===== src/rtl/time_display_pkg.sv =====
// time_display_pkg: digit slot map and 7-segment codes (gfedcba, active-high) for the time display scanner.
package time_display_pkg;
    typedef logic [2:0] digit_idx_t;
    localparam digit_idx_t DIG_HT = 3'd0;
    localparam digit_idx_t DIG_HU = 3'd1;
    localparam digit_idx_t DIG_MT = 3'd2;
    localparam digit_idx_t DIG_MU = 3'd3;
    localparam digit_idx_t DIG_ST = 3'd4;
    localparam digit_idx_t DIG_SU = 3'd5;
    localparam logic [6:0] SEG_DIGIT [0:9] = '{7'h3F, 7'h06, 7'h5B, 7'h4F, 7'h66,
                                               7'h6D, 7'h7D, 7'h07, 7'h7F, 7'h6F};
    localparam logic [6:0] SEG_DASH = 7'h40;
    localparam logic [6:0] SEG_OFF  = 7'h00;
    function automatic logic [6:0] seg_of(input logic [3:0] d);
        return (d > 4'd9) ? SEG_OFF : SEG_DIGIT[d];
    endfunction
endpackage


===== src/rtl/time_display_scan_bin2bcd.sv =====
// bin2bcd_2digit: combinational 0..63 to two BCD digits by compare-subtract, with a field range flag.
module bin2bcd_2digit (
    input  logic [5:0] i_value,
    input  logic [5:0] i_limit,
    output logic [3:0] o_tens,
    output logic [3:0] o_units,
    output logic       o_oor
);
    logic [5:0] w_r1, w_r2;
    always_comb begin
        w_r1    = (i_value >= 6'd40) ? i_value - 6'd40 : i_value;
        w_r2    = (w_r1 >= 6'd20) ? w_r1 - 6'd20 : w_r1;
        o_tens  = {1'b0, i_value >= 6'd40, w_r1 >= 6'd20, w_r2 >= 6'd10};
        o_units = 4'((w_r2 >= 6'd10) ? w_r2 - 6'd10 : w_r2);
        o_oor   = i_value >= i_limit;
    end
endmodule


===== src/rtl/time_display_scan.sv =====
// time_display_scan: multiplexed 6-digit HH.MM.SS 7-segment driver with per-frame time snapshot.
// Optional ALARM_BLINK_EN: blinks the whole display while the snapshot buzzer flag is set.
module time_display_scan
    import time_display_pkg::*;
#(
    parameter int REFRESH_DIV  = 100000,
    parameter int BLINK_FRAMES = 64,
    parameter int ACTIVE_LOW   = 1
) (
    input  logic       clk,
    input  logic       reset,
    input  logic [4:0] hours,
    input  logic [5:0] mins,
    input  logic [5:0] secs,
    input  logic       buzzer,
    output logic [6:0] seg,
    output logic       dp,
    output logic [5:0] an
);
    localparam int CW = $clog2(REFRESH_DIV);
    logic [CW-1:0] r_cnt;
    digit_idx_t    r_idx;
    logic [4:0]    r_hours;
    logic [5:0]    r_mins, r_secs;
    logic [6:0]    r_seg;
    logic          r_dp;
    logic [5:0]    r_an;
    logic          w_tick, w_wrap, w_on, w_dash, w_dp;
    logic          w_h_oor, w_m_oor, w_s_oor;
    logic [3:0]    w_ht, w_hu, w_mt, w_mu, w_st, w_su, w_bcd;
    logic [6:0]    w_code;

    bin2bcd_2digit u_hours (.i_value({1'b0, r_hours}), .i_limit(6'd24), .o_tens(w_ht), .o_units(w_hu), .o_oor(w_h_oor));
    bin2bcd_2digit u_mins  (.i_value(r_mins), .i_limit(6'd60), .o_tens(w_mt), .o_units(w_mu), .o_oor(w_m_oor));
    bin2bcd_2digit u_secs  (.i_value(r_secs), .i_limit(6'd60), .o_tens(w_st), .o_units(w_su), .o_oor(w_s_oor));

    assign w_tick = r_cnt == CW'(REFRESH_DIV - 1);
    assign w_wrap = w_tick && r_idx == DIG_SU;
    assign w_dp   = r_idx == DIG_HU || r_idx == DIG_MU;

    always_comb begin
        w_bcd  = 4'd0;
        w_dash = 1'b0;
        case (r_idx)
            DIG_HT:  begin w_bcd = w_ht; w_dash = w_h_oor; end
            DIG_HU:  begin w_bcd = w_hu; w_dash = w_h_oor; end
            DIG_MT:  begin w_bcd = w_mt; w_dash = w_m_oor; end
            DIG_MU:  begin w_bcd = w_mu; w_dash = w_m_oor; end
            DIG_ST:  begin w_bcd = w_st; w_dash = w_s_oor; end
            DIG_SU:  begin w_bcd = w_su; w_dash = w_s_oor; end
            default: w_bcd = 4'hF;
        endcase
        w_code = w_dash ? SEG_DASH : seg_of(w_bcd);
    end

    // The tick loads the current slot's digit; the enable drops one cycle before the next tick.
    always_ff @(posedge clk or posedge reset) begin
        if (reset) begin
            r_cnt   <= '0;
            r_idx   <= DIG_HT;
            r_hours <= '0;
            r_mins  <= '0;
            r_secs  <= '0;
            r_seg   <= SEG_OFF;
            r_dp    <= 1'b0;
            r_an    <= '0;
        end else begin
            r_cnt <= w_tick ? '0 : r_cnt + CW'(1);
            if (w_tick) begin
                r_idx <= (r_idx >= DIG_SU) ? DIG_HT : r_idx + 3'd1;
                r_seg <= w_code;
                r_dp  <= w_dp;
                r_an  <= w_on ? 6'(1) << r_idx : '0;
            end else if (r_cnt == CW'(REFRESH_DIV - 2)) begin
                r_an  <= '0;
            end
            if (w_wrap) begin
                r_hours <= hours;
                r_mins  <= mins;
                r_secs  <= secs;
            end
        end
    end

`ifdef ALARM_BLINK_EN
    localparam int FW = $clog2(BLINK_FRAMES) + 1;
    logic [FW-1:0] r_fcnt;
    logic          r_phase;
    always_ff @(posedge clk or posedge reset) begin
        if (reset) begin
            r_fcnt  <= '0;
            r_phase <= 1'b1;
        end else if (w_wrap) begin
            if (!buzzer) begin
                r_fcnt  <= '0;
                r_phase <= 1'b1;
            end else if (r_fcnt == FW'(BLINK_FRAMES - 1)) begin
                r_fcnt  <= '0;
                r_phase <= ~r_phase;
            end else begin
                r_fcnt  <= r_fcnt + FW'(1);
            end
        end
    end
    assign w_on = r_phase;
`else
    logic w_unused_blink;
    assign w_unused_blink = buzzer | (BLINK_FRAMES < 1);
    assign w_on = 1'b1;
`endif

    assign seg = (ACTIVE_LOW != 0) ? ~r_seg : r_seg;
    assign dp  = (ACTIVE_LOW != 0) ? ~r_dp  : r_dp;
    assign an  = (ACTIVE_LOW != 0) ? ~r_an  : r_an;
endmodule


===== config.mk =====
export PLATFORM = asap7
export DESIGN_NAME = time_display_scan
export DESIGN_NICKNAME = d
export VERILOG_FILES = /design/src/rtl/time_display_pkg.sv /design/src/rtl/time_display_scan_bin2bcd.sv /design/src/rtl/time_display_scan.sv
export SDC_FILE = /design/constraint.sdc
export NUM_CORES = 1
export LEC_CHECK = 0
export ABC_CLOCK_PERIOD_IN_PS = 360
export BUFFER_PORTS_ARGS = -buffer_cell BUFx2_ASAP7_75t_R
export CORE_MARGIN = 1.5
export CORE_UTILIZATION = 60
export CORNER = BC
export DETAILED_ROUTE_END_ITERATION = 12
export HOLD_SLACK_MARGIN = 2.0
export PLACE_DENSITY = 0.81
export SYNTH_ARGS = -nofsm -noshare
export SYNTH_HDL_FRONTEND = slang
export SYNTH_HIERARCHICAL = 1
export SYNTH_MINIMUM_KEEP_SIZE = 0
export SYNTH_SLANG_ARGS = --single-unit

===== constraint.sdc =====
# times in ps, capacitances in fF
create_clock -name clk -period 360 [get_ports clk]
set_input_delay 0 -clock clk [delete_from_list [all_inputs] [get_ports clk]]
set_output_delay 0 -clock clk [all_outputs]
set_load 3 [all_outputs]

Word level (Yosys, flattened, before mapping)
Memory sizes are Yosys's and may differ from the RTL's.
Cells that the tools add are included.
{"block": "classes", "add_sub_neg": 11, "magnitude_cmp": 15, "n_eq_ne": 7, "bitwise_logic": 4, "n_shift": 1, "muxes": 19, "n_reduce_logical": 7}
{"operator": "6-bit two-way mux", "count": 8}
{"operator": "17-bit == test, second input constant", "count": 2}
{"operator": "7-bit two-way mux", "count": 4}
{"operator": "6-bit >= comparator, second input constant", "count": 4}
{"operator": "4-bit case mux with 6 select lines", "count": 1}
{"operator": "6-bit by 4-bit >= comparator with 1-bit output, second input constant", "count": 3}
{"operator": "6-bit by 5-bit >= comparator with 1-bit output, second input constant", "count": 3}
{"operator": "6-bit by 5-bit subtractor with 6-bit output, second input constant", "count": 3}
{"operator": "17-bit by 1-bit adder with 17-bit output, second input constant", "count": 1}
{"operator": "17-bit two-way mux", "count": 1}
{"operator": "4-bit two-way mux", "count": 3}
{"operator": "4-bit subtractor, second input constant", "count": 3}
{"operator": "6-bit subtractor, second input constant", "count": 2}
{"operator": "5-bit >= comparator, second input constant", "count": 2}
{"operator": "7-bit inverter", "count": 1}
{"operator": "3-bit by 2-bit == test with 1-bit output, second input constant", "count": 2}
{"operator": "3-bit == test, second input constant", "count": 2}
{"operator": "5-bit by 6-bit >= comparator with 1-bit output, second input constant", "count": 1}
{"operator": "6-bit inverter", "count": 1}
{"operator": "2-bit OR reduction", "count": 3}
{"operator": "1-bit by 3-bit left shift with 6-bit output, first input constant", "count": 1}
{"operator": "5-bit by 6-bit subtractor with 6-bit output, second input constant", "count": 1}
{"operator": "4-bit inverter with 5-bit output", "count": 1}
{"operator": "4-bit > comparator, second input constant", "count": 1}
{"operator": "other kinds (10)", "count": 10}
{"block": "totals", "word_cells": 73, "ff_bits": 51, "mem_count": 1, "input_bits": 20, "romBits": 112, "out_inout_bits": 14}
{"memory": "(no name shown)", "depth": 16, "word_bits": 7, "rd": 1, "rd_ports_with_merged_regs": 0, "write_ports": 0, "line_no": "time_display_pkg.sv:15", "rtl": "return (d > 4'd9) ? SEG_OFF : SEG_DIGIT[d];"}

Depth between registers and ports, before layout
Gate-level depths: netlist of the first run.
{"block": "logic_depth", "depth_word": 13, "depth_mapped": 14, "ltp_nobuf": 12}

Hierarchy
The synthesis of the first run kept the hierarchy.
{"mod": "time_display_scan", "cells_per_inst": 286, "seq_area_each_um2": 19.333, "area_each_um2": 40.941, "n_inst": 1}
{"mod": "bin2bcd_2digit", "cells_per_inst": 52, "seq_area_each_um2": 0.000, "area_each_um2": 6.386, "n_inst": 3}

Worst setup path after synthesis of the first run
No wires, ideal clock.
{"block": "synth_path", "path_type": "reg2reg", "startpoint": "register r_secs[4]", "endpoint": "register r_seg[0]", "t_required_ps": 344.3, "synth_period_minus_slack_ps": 306.9, "arrival_time_ps": 291.2, "path_buffers": 1, "stages_incl_launch_ff": 13, "setup_time_ps": 15.7, "path_slack_ps": 53.1, "cell_sequence": "DFFASRHQNx1 > INVx1 > INVx2 > OR5x1 > OA211x2 > BUFx6f > XNOR2x1 > AND2x2 > AO221x1 > OR3x1 > OA21x2 > OR3x1 > OAI22x1"}
{"block": "synth_between", "elab_chain_len": 13, "elab_cells_between_ends": 19, "classes_between": "add/sub: 3; order compare: 5; mux: 9; bitwise: 1; memory: 1"}
{"item": "start: declaration", "line_no": "time_display_scan.sv:24", "rtl": "logic [5:0] r_mins, r_secs;"}
{"item": "start signal: assignment", "line_no": "time_display_scan.sv:80", "rtl": "r_secs <= secs;"}
{"item": "6-bit subtractor or 6-bit >= comparator (tied branches)", "line_no": "time_display_scan_bin2bcd.sv:11", "rtl": "w_r1 = (i_value >= 6'd40) ? i_value - 6'd40 : i_value;"}
{"item": "6-bit two-way mux (*)", "line_no": "time_display_scan_bin2bcd.sv:11"}
{"item": "6-bit by 5-bit subtractor with 6-bit output or 6-bit by 5-bit >= comparator with 1-bit output (tied branches)", "line_no": "time_display_scan_bin2bcd.sv:12", "rtl": "w_r2 = (w_r1 >= 6'd20) ? w_r1 - 6'd20 : w_r1;"}
{"item": "6-bit two-way mux (*)", "line_no": "time_display_scan_bin2bcd.sv:12"}
{"item": "6-bit by 4-bit >= comparator with 1-bit output (*)", "line_no": "time_display_scan_bin2bcd.sv:13", "rtl": "o_tens = {1'b0, i_value >= 6'd40, w_r1 >= 6'd20, w_r2 >= 6'd10};"}
{"item": "named net w_st[0]", "line_no": "time_display_scan.sv:30", "rtl": "logic [3:0] w_ht, w_hu, w_mt, w_mu, w_st, w_su, w_bcd;"}
{"item": "4-bit two-way mux (*)", "line_no": "time_display_scan_bin2bcd.sv:14", "rtl": "o_units = 4'((w_r2 >= 6'd10) ? w_r2 - 6'd10 : w_r2);"}
{"item": "named net w_su[1]", "line_no": "time_display_scan.sv:30"}
{"item": "4-bit case mux with 6 select lines (*)", "line_no": "time_display_scan.sv:44", "rtl": "case (r_idx)"}
{"item": "4-bit inverter with 5-bit output (implied by the code)", "line_no": "time_display_pkg.sv:15"}
{"item": "memory 16 x 7 bit"}
{"item": "7-bit two-way mux (implied by the code) (2 in series)", "line_no": "time_display_pkg.sv:15"}
{"item": "7-bit two-way mux (*)", "line_no": "time_display_pkg.sv:15"}
{"item": "7-bit two-way mux (*)", "line_no": "time_display_scan.sv:53", "rtl": "w_code = w_dash ? SEG_DASH : seg_of(w_bcd);"}
{"item": "end signal: assignment", "line_no": "time_display_scan.sv:71", "rtl": "r_seg <= w_code;"}
{"item": "end: declaration", "line_no": "time_display_scan.sv:25", "rtl": "logic [6:0] r_seg;"}
The timed path passes the listed nets; every way through them passes the cells marked *. The select of a mux whose other input is x is not followed.
A chain may end at the register's enable or synchronous reset.

Worst setup path in the final report of the first run
{"block": "layout_path", "startpoint": "register r_secs[5]", "endpoint": "register r_seg[0]"}
Same word-level chain as after synthesis.

==> out/metrics.yaml, run 1 <==
timing:
  fin_skew_ps: 5.652
  fin_crit_sh: 0.9299
  finalHoldViolations: 0
  worstMarginPinSlew_ps: 146.0
  relSlewSlack: 0.5439
  setup_violations: 0
  final_max_slew_viol_count: 0
  fmax_mhz: 2987
  rsz0062_at_grt: "false"
  final.setup.worst_slack_ps: 25.23
  period_needed_ps: 334.8
  finalSetupTns_ps: 0
detailed_routing:
  avgViaCountPerCell: 6.479
  drt_iter0_drc: 122
  ant_nets: 0
  wl_per_cell_um: 1.617
  wl_um: 1101
  drc_errors: 0
  vias: 4412
  firstDrtPassIters: 4
floorplanning:
  core_area_um2: 97.10
  die_w_um: 13.01
  initial_core_util: 0.6189
  fp.dieArea_um2: 169.2
  fp.dieH_um: 13.01
  pin_count: 34
  fp-row-count: 36
synthesis:
  synth.most_common_cell: "DFFASRHQNx1"
  synthTopCellsByArea: "DFFASRHQNx1 32%, OA21x2 4.6%, AO21x1 4.5%"
  seq_area_frac_synth: 0.3217
  synth_cell_types: 43
  ys_ff_latch: 51
  ys_warn_count: 35
  synth_top_area_cell: "DFFASRHQNx1"
  syn_avg_cell_area_um2: 0.1360
  syn_inst: 442
  synthFlopType: "DFFASRHQNx1"
  synthTopCellsByCount: "51 x DFFASRHQNx1, 49 x INVx1, 31 x AO21x1, 30 x NAND2x1, 27 x OA21x2"
  netlist_area_um2: 60.10
  yosysTopAreaCellShare: 0.3217
  async_reset_ff_frac: 1.000
finish:
  layout.area.seq_um2: 19.33
  antenna_cells: 0
  drive_gt1_frac: 0.3892
  finalNetCount: 628
  area_delta_synth_final_pct: 16.06
  multiInputGateArea_um2: 32.46
  fill_cells: 478
hold_path:
  hp-class: "input port to async pin"
flow_run:
  max-cap-violations: 0
power_and_ir_drop:
  ir_drop_uv: 1728
  p_total_uw: 282.9
  p_leak_uw: 0.04028
  p_per_area_mw_per_mm2: 4056
cts:
  cts_buffers: 5
  cts_tree: "built"
  cts_buffer_depth: 2
  clkTransAtPathRegs_ps: 39
  h-tree-depth: 2
  cts_sinks: 51
  cts-root-buf: "BUFx2"
  clk_latency_ps: 45
global_route:
  grt_max_degree: 36
  grt_pass1_wl_um: 1829
  use_m3: 0.1805
  grt_use_m2: 0.1742
  grt_use_m4: 0.01834
  track_usage: 0.08099
  grt_pass1_vias: 4113
  grt.busiest_layer: "M3"
  grt_overflow: 0
setup_path:
  endpoint_kind: "flop"
  cp_data_arrival_time_ps: 367
  start_kind: "flop"
  path_class: "flop to flop"
  required_ps: 393
  crit_start: "r_secs[5]"
  reg2reg_from: "r_secs[5]"
  path_max_fanout: 9
placement:
  place.gp.congestion: 0.5323
  pre_cts_slack_ps: 33.10
  hpwl_um: 767.6
  io_buffers: 32
status:
  status: "completed"
-- metal layers --
metal  vias to the layer above  routed length (µm)  part of all wire
M7                           -                   0                 0
M6                           0                   0                 0
M5                           0                  24             0.022
M4                          29                  93             0.084
M3                         238                 597              0.54
M2                        2389                 386              0.35
M1                        1756                   -                 -
-- per-stage QoR --
stage,utilization,cells,cell area [µm²],hold slack (ps)
after CTS,0.7183,681,69.75,7.736
after global routing,0.7183,681,69.75,8.800
final,0.7183,681,69.75,7.215
after detailed placement,0.6565,603,63.74,16.46
after floorplan,-,528,63.86,4.884
after global placement,0.6565,603,63.74,16.34
-- layout make-up --
class / instances / share of cell area
tie cells: 91 / 0.05707
well taps: 72 / 0.03010
clock buffers: 5 / 0.005226
clock inverters: 3 / 0.007734
flip-flops and latches: 51 / 0.2772
multi-input cells: 292 / 0.4653
repair buffers: 109 / 0.1154
inverters: 58 / 0.04202
-- placed cells by master, fill, tap and decap left out, types with 3 or more instances in the layout --
| master | n |
|---|---|
| OAI22x1 | 3 |
| INVx2 | 6 |
| OR5x1 | 6 |
| TIELOx1 | 18 |
| NOR3x1 | 3 |
| AOI21x1 | 4 |
| AND4x1 | 6 |
| INVx8 | 3 |
| XOR2x1 | 3 |
| AND3x1 | 24 |
| AO221x1 | 5 |
| BUFx3 | 7 |
| MAJx2 | 9 |
| AO22x1 | 14 |
| OR3x1 | 14 |
| TIEHIx1 | 73 |
| XNOR2x2 | 5 |
| AOI221x1 | 4 |
| XOR2x2 | 10 |
| INVx1 | 49 |
| OA211x2 | 14 |
| OA22x2 | 5 |
| OA31x2 | 4 |
| OA21x2 | 27 |
| OR2x2 | 6 |
| XNOR2x1 | 3 |
| OR4x1 | 8 |
| AO21x1 | 31 |
| NAND2x1 | 30 |
| AND4x2 | 6 |
| DFFASRHQNx1 | 51 |
| NOR2x1 | 14 |
| OAI21x1 | 8 |
| BUFx2 | 107 |
| AND2x2 | 20 |
| AO31x2 | 3 |
-- path summary, 6_finish.rpt --
path                                  end  slack, ps  depth (start not counted)
worst max-delay path             r_seg[0]         25                         11
worst min-delay path            r_cnt[15]          7                          4
min in group clk                r_mins[2]         13                          6
worst min register to register   r_seg[3]         38                          1
max in group asynchronous        r_cnt[6]        269                          5
worst max register to register   r_seg[0]         25                         11
-- power breakdown --
part / switching (µW) / leakage [µW] / internal, µW
clock: 81.4 / 0.000480 / 28.0
sequential: 0 / 0.00532 / 125
combinational: 25.3 / 0.0345 / 23.3
-- cells by family (layout without fill, tap and decap cells) --
family,after synthesis,count (layout),synth area share
simple gates,138,138,0.2147
compound gates,124,124,0.2482
buf+inv,94,175,0.1346
flops,51,51,0.3217
xor+xnor,21,21,0.05750
fa+ha+maj,9,9,0.01965
other cells,5,91,0.003639
-- flip-flops by register name (all words and copies together) (netlist names) --
register	flops
r_an	6
r_cnt	17
r_dp	1
r_hours	5
r_idx	3
r_mins	6
r_secs	6
r_seg	7
-- worst max-delay path: stages (launching register included) --
cell,delay [ps]
DFFASRHQNx1,50
INVx1,42
INVx8,14
OR5x1,30
OA211x2,30
XNOR2x1,16
AND2x2,17
AO221x1,25
OR3x1,30
OA21x2,22
OR3x1,30
OAI22x1,15
-- what timing repair did --
action | CTS | global route
resized for setup | 0 | 0
endpoints found under the hold margin | 40 | 0
hold buffers | 70 | 0
setup buffers | 0 | 0
Note: power is estimated with default switching activity, not from simulation.
==> run 2: changes to the inputs <==
- CORE_ASPECT_RATIO: default -> 0.5
==> run 2 against run 1 <==
  * Combinational power fell by 2%
  * Utilization grew 0.37 points
  * Sequential cell count did not move
  * Total power rose by 5.0%
  * Register-to-register slack got worse by 3 ps
  * Critical endpoint unchanged
  * Largest cell class unchanged
  * Highest routed layer unchanged
  * Critical path depth unchanged
  * Sequential power barely moved
  * First-iteration DRC count shrank 56%
  * Critical path type unchanged
  * Non-clock buffer count fell by 5
  * Largest power group unchanged
  * Fmax down 0.86%
==> out/metrics.yaml, run 2 (synthesis results as in run 1) <==
cts:
  cts_buffers: 5
  hold_buffers: 66
  cts_sinks: 51
  clk_latency_ps: 46
  cts_tree: "built"
  cts-resized-gates: 0
  h-tree-depth: 2
  cts_buffer_depth: 2
  clkTransAtPathRegs_ps: 24
  cts-root-buf: "BUFx4"
  postCtsSetupBuffers: 0
setup_path:
  path_class: "flop to flop"
  crit_buf_inv: 2
  path_cells: "INVx1 > INVx8 > OR5x1 > OA211x2 > XNOR2x1 > AND2x2 > AO221x1 > OR3x1 > OA21x2 > OR3x1 > OAI22x1"
  start_kind: "flop"
  critPathMaxStageDelay_ps: 48
  required_ps: 391
  cp_data_arrival_time_ps: 368
  endpoint_kind: "flop"
  crit_top_cell: "OR3x1"
  worst_path_max_delay_cell: "DFFASRHQNx1"
  crit_family: "simple AND/OR/NAND/NOR gates"
  path_max_fanout: 9
power_and_ir_drop:
  p_per_area_mw_per_mm2: 4327
  ir_drop_uv: 1620
  p_leak_uw: 0.04013
timing:
  final.setup.worst_slack_ps: 22.32
  setup_violations: 0
  worstMarginPinSlew_ps: 126.1
  fin_skew_ps: 4.168
  fin_crit_sh: 0.9380
  finalSetupTns_ps: 0
  final_max_slew_viol_count: 0
  holdWs_ps: 2.498
  rsz0062_at_grt: "false"
  period_needed_ps: 337.7
  relSlewSlack: 0.6060
  fmax_mhz: 2961
  finalHoldViolations: 0
finish:
  final_area_um2: 68.69
  antenna_cells: 0
  final_cell_mix: "98 x BUFx2, 73 x TIEHIx1, 51 x DFFASRHQNx1"
  final_common_cell: "BUFx2"
  largest_registers: "r_cnt (17), r_seg (7)"
  finalNetCount: 623
  area_delta_synth_final_pct: 14.29
  multiInputGateArea_um2: 32.46
  instances_no_fill: 654
  drive_gt1_frac: 0.3841
  fill_cells: 504
  largest-register: "r_cnt"
  largest_register_ffs: 17
  layout.area.seq_um2: 19.33
status:
  status: "completed"
global_route:
  grt_use_m2: 0.1798
  use_m3: 0.1606
  grt_use_m4: 0.02396
  track_usage: 0.07769
  grt_overflow: 0
  grt_max_degree: 52
  grt.busiest_layer: "M2"
  grt_pass1_vias: 3938
  grt_pass1_wl_um: 1798
detailed_routing:
  ant_nets: 0
  drt_iter0_drc: 54
  wl_um: 1101
  route.m3.wl_um: 549
  avgViaCountPerCell: 6.758
  wl_m2_um: 431
  firstDrtPassIters: 4
  drc_errors: 0
  vias: 4420
  wl_per_cell_um: 1.683
  wl_m4_um: 105
floorplanning:
  initial_core_util: 0.6317
  fp.dieH_um: 10.08
  core_area_um2: 95.13
  fp-row-count: 25
  pin_count: 34
  fp.dieArea_um2: 172.9
  die_w_um: 17.15
placement:
  post-place-cells: 580
  place_area_um2: 63.01
  pre_cts_slack_ps: 31.69
  place.gp.congestion: 0.5301
  io_buffers: 32
  hpwl_um: 767.6
flow_run:
  max-cap-violations: 0
hold_path:
  hp-class: "input port to flop"
[run 2: power by group]
group	switching, µW	internal [µW]
Sequential	0	125
Clock	74.9	50.0
Combinational	25.0	22.5
[run 2: stage by stage]
stage / total power [µW] / utilization
2_1_floorplan: 159.9 / -
3_3_place_gp: 163.4 / 0.6624
3_5_place_dp: 163.6 / 0.6624
4_1_cts: 295.3 / 0.7220
5_1_grt: 305.2 / 0.7220
6_report: 297.2 / 0.7220
[run 2: layout make-up]
cell class | count | area share
Clock buffer | 6 | 0.009977
Clock inverter | 2 | 0.002547
Inverter | 58 | 0.04267
Multi-Input combinational cell | 292 | 0.4725
Sequential cell | 51 | 0.2815
Tap cell | 50 | 0.02123
Tie cell | 91 | 0.05795
Timing Repair Buffer | 104 | 0.1117
[run 2: path summary, 6_finish.rpt]
check / from / end / slack, ps / cells past startpoint
worst max-delay path: r_secs[5] / r_seg[0] / 22 / 11
worst min-delay path: mins[0] / r_mins[0] / 2 / 5
worst max register to register: r_secs[5] / r_seg[0] / 22 / 11
worst min register to register: r_seg[2] / r_seg[2] / 40 / 1
max in group asynchronous: reset / r_mins[5] / 319 / 5
min in group asynchronous: reset / r_cnt[4] / 7 / 5
[run 2: worst min-delay path: cells and delay by family]
family	cells	cell delay, ps
buffers and inverters	4	46
AOI/OAI and AO/OA	1	15
[run 2: metal layers]
| metal | up-vias | part of all wire |
|---|---|---|
| M1 | 1747 | - |
| M2 | 2425 | 0.39 |
| M3 | 227 | 0.50 |
| M4 | 21 | 0.095 |
| M5 | 0 | 0.013 |
| M6 | 0 | 0 |
| M7 | - | 0 |
==> run 3: changes to the inputs <==
- ABC_AREA: default -> 1
- ABC_CLOCK_PERIOD_IN_PS: 360 -> 350
- clock period: 360 -> 350 ps (I/O delays scaled with it)
==> run 3 against run 2 <==
  * Sequential cell count unchanged
  * Setup slack better by 3.3 ps
  * Sequential share of layout area down 2.6 points
  * Non-clock buffer count up 2
  * Hold slack better by 4.6 ps
  * Cell count up 13%
  * Clock power about the same
  * First-iteration DRC count up 65%
  * Synthesized cell count up 15%
==> out/metrics.yaml, run 3 <==
status:
  status: "completed"
power_and_ir_drop:
  swShare: 0.3399
  p_leak_uw: 0.04413
  p_int_uw: 215.9
  ir_drop_uv: 2026
  p_per_area_mw_per_mm2: 4331
  power_switching_uw: 111.2
  clock_power_share: 0.378
  combPwrFrac: 0.155
  seq_power_share: 0.467
setup_path:
  required_ps: 384
  endpoint_kind: "flop"
  path_cells: "INVx1 > AOI21x1 > NOR2x1 > XOR2x2 > AOI21x1 > OAI21x1 > AOI21x1 > NOR2x1 > INVx1 > NOR3x1 > NOR2x1 > NAND3x1 > NOR2x2 > NAND2x1 > NAND2x1 > NOR2x1 > OAI21x1"
  ff2ff_setup_slack_ps: 26
  start_kind: "flop"
  crit_top_cell: "NOR2x1"
  critPathMaxStageDelay_ps: 42
  path_max_fanout: 7
  path_class: "flop to flop"
  worst_path_max_delay_cell: "DFFASRHQNx1"
  cp_data_arrival_time_ps: 358
  crit_start: "r_secs[5]"
  reg2reg_from: "r_secs[5]"
detailed_routing:
  drc_errors: 0
  route.m3.wl_um: 530
  avgViaCountPerCell: 6.105
  wl_per_cell_um: 1.462
  drt_iter0_drc: 89
  ant_nets: 0
  wl_m2_um: 443
  wl_m4_um: 89
  vias: 4493
  wl_um: 1076
  firstDrtPassIters: 4
timing:
  fmax_mhz: 3082
  worstMarginPinSlew_ps: 183.3
  rsz0062_at_grt: "false"
  period_needed_ps: 324.4
  final_max_slew_viol_count: 0
  finalSetupTns_ps: 0
  finalHoldViolations: 0
  setup_violations: 0
  final.setup.worst_slack_ps: 25.58
  fin_skew_ps: 3.789
  relSlewSlack: 0.4271
  fin_crit_sh: 0.9269
global_route:
  grt_pass1_wl_um: 1850
  grt_pass1_vias: 4191
  grt_overflow: 0
  grt_max_degree: 36
  track_usage: 0.07566
cts:
  cts-root-buf: "BUFx4"
  cts_buffer_depth: 2
  postCtsSetupBuffers: 0
  clk_latency_ps: 46
  h-tree-depth: 2
  cts_tree: "built"
  cts_buffers: 5
  cts-resized-gates: 0
  hold_buffers: 69
  cts_sinks: 51
  clkTransAtPathRegs_ps: 24
finish:
  area_delta_synth_final_pct: 17.51
  fill_cells: 548
  drive_gt1_frac: 0.3114
  final_common_cell: "BUFx2"
  largest-register: "r_cnt"
  largest_registers: "r_cnt (17), r_seg (7)"
  final_cell_mix: "101 x BUFx2, 94 x INVx1, 71 x TIEHIx1"
  final_area_um2: 75.54
  antenna_cells: 0
  largest_register_ffs: 17
  finalNetCount: 703
synthesis:
  syn_inst: 508
  synthFlopType: "DFFASRHQNx1"
  ys_ff_latch: 51
  syn_avg_cell_area_um2: 0.1265
  synthTopCellsByArea: "DFFASRHQNx1 30%, OAI21x1 7.8%, NAND2x1 7.1%"
  synth_top_area_cell: "DFFASRHQNx1"
  yosysTopAreaCellShare: 0.3007
  synth_cell_types: 40
  synth.most_common_cell: "INVx1"
  netlist_area_um2: 64.28
  ys_warn_count: 35
  seq_area_frac_synth: 0.3007
  async_reset_ff_frac: 1.000
  synthTopCellsByCount: "94 x INVx1, 52 x NAND2x1, 51 x DFFASRHQNx1, 43 x OAI21x1, 33 x NOR2x1"
floorplanning:
  fp.dieArea_um2: 182.0
  fp-row-count: 26
  pin_count: 34
  die_w_um: 17.64
  initial_core_util: 0.6281
  core_area_um2: 102.4
  fp.dieH_um: 10.32
placement:
  place_area_um2: 69.52
  io_buffers: 32
  pre_cts_slack_ps: 29.81
  place.gp.congestion: 0.5682
  hpwl_um: 816.6
flow_run:
  max-cap-violations: 0
hold_path:
  hp-class: "input port to async pin"
## run 3: changes by cell type in the layout (fill, tap and decap cells not counted), sizes merged, moves of 12 or more
cell | previous run | this run
AOI21 | 4 | 30
INV | 60 | 112
OR3 | 14 | 0
OAI21 | 8 | 43
AND3 | 24 | 12
NAND2 | 30 | 65
OA21 | 27 | 9
NOR2 | 14 | 44
## run 3: worst paths after layout
path	endpoint	cells past startpoint
worst max-delay path	r_seg[5]	17
worst min-delay path	r_cnt[7]	3
worst max register to register	r_seg[5]	17
worst min register to register	r_an[5]	1
max in group asynchronous	r_mins[5]	4
min in group clk	r_hours[2]	7
## run 3: logic make-up after synthesis
family / Yosys count / synth area share
other cells: 5 / 0.003402
buf+inv: 131 / 0.1213
compound gates: 131 / 0.2386
xor+xnor: 21 / 0.05239
flops: 51 / 0.3007
simple gates: 169 / 0.2835
## run 3: area by class of cell
cell class                      instances  area (µm²)  area share
Tap cell                               52       1.516     0.02007
Multi-Input combinational cell        321       36.93      0.4889
Inverter                              110       5.118     0.06775
Sequential cell                        51       19.33      0.2559
Timing Repair Buffer                  106       7.800      0.1033
Clock inverter                          3      0.4811    0.006369
Clock buffer                            5      0.5103    0.006755
Tie cell                               88       3.849     0.05096
## run 3: metrics by stage
step                total power, µW  instances  hold slack [ps]  utilization
floorplan                     190.3        591           0.7066            -
global placement              195.0        659            12.90       0.6792
detailed placement            195.2        659            13.18       0.6792
CTS                           327.0        736            7.360       0.7380
global route                  336.5        736            9.443       0.7380
finish                        327.2        736            7.094       0.7380
## run 3: worst max-delay path, delay by kind of cell, from the launching register on
family | cells | cell delay [ps]
AO/OA/AOI/OAI | 5 | 81
XOR/XNOR | 1 | 24
buffers and inverters | 2 | 41
flip-flops | 1 | 42
AND/OR/NAND/NOR | 9 | 120
## run 3: power by group through the flow
stage	clock network (µW)	registers, µW	logic (µW)
floorplan	0	159	31.8
global placement	0	158	36.9
detailed placement	0	158	37.1
CTS	125	153	49.5
global route	130	153	53.7
finish	124	153	50.7
## run 3: routing by layer
| layer | vias up | track usage | share of wire |
|---|---|---|---|
| M7 | - | 0 | 0 |
| M6 | 0 | 0 | 0 |
| M5 | 0 | 0.01093 | 0.012 |
| M4 | 18 | 0.02483 | 0.083 |
| M3 | 181 | 0.1501 | 0.49 |
| M2 | 2426 | 0.1802 | 0.41 |
| M1 | 1868 | - | - |
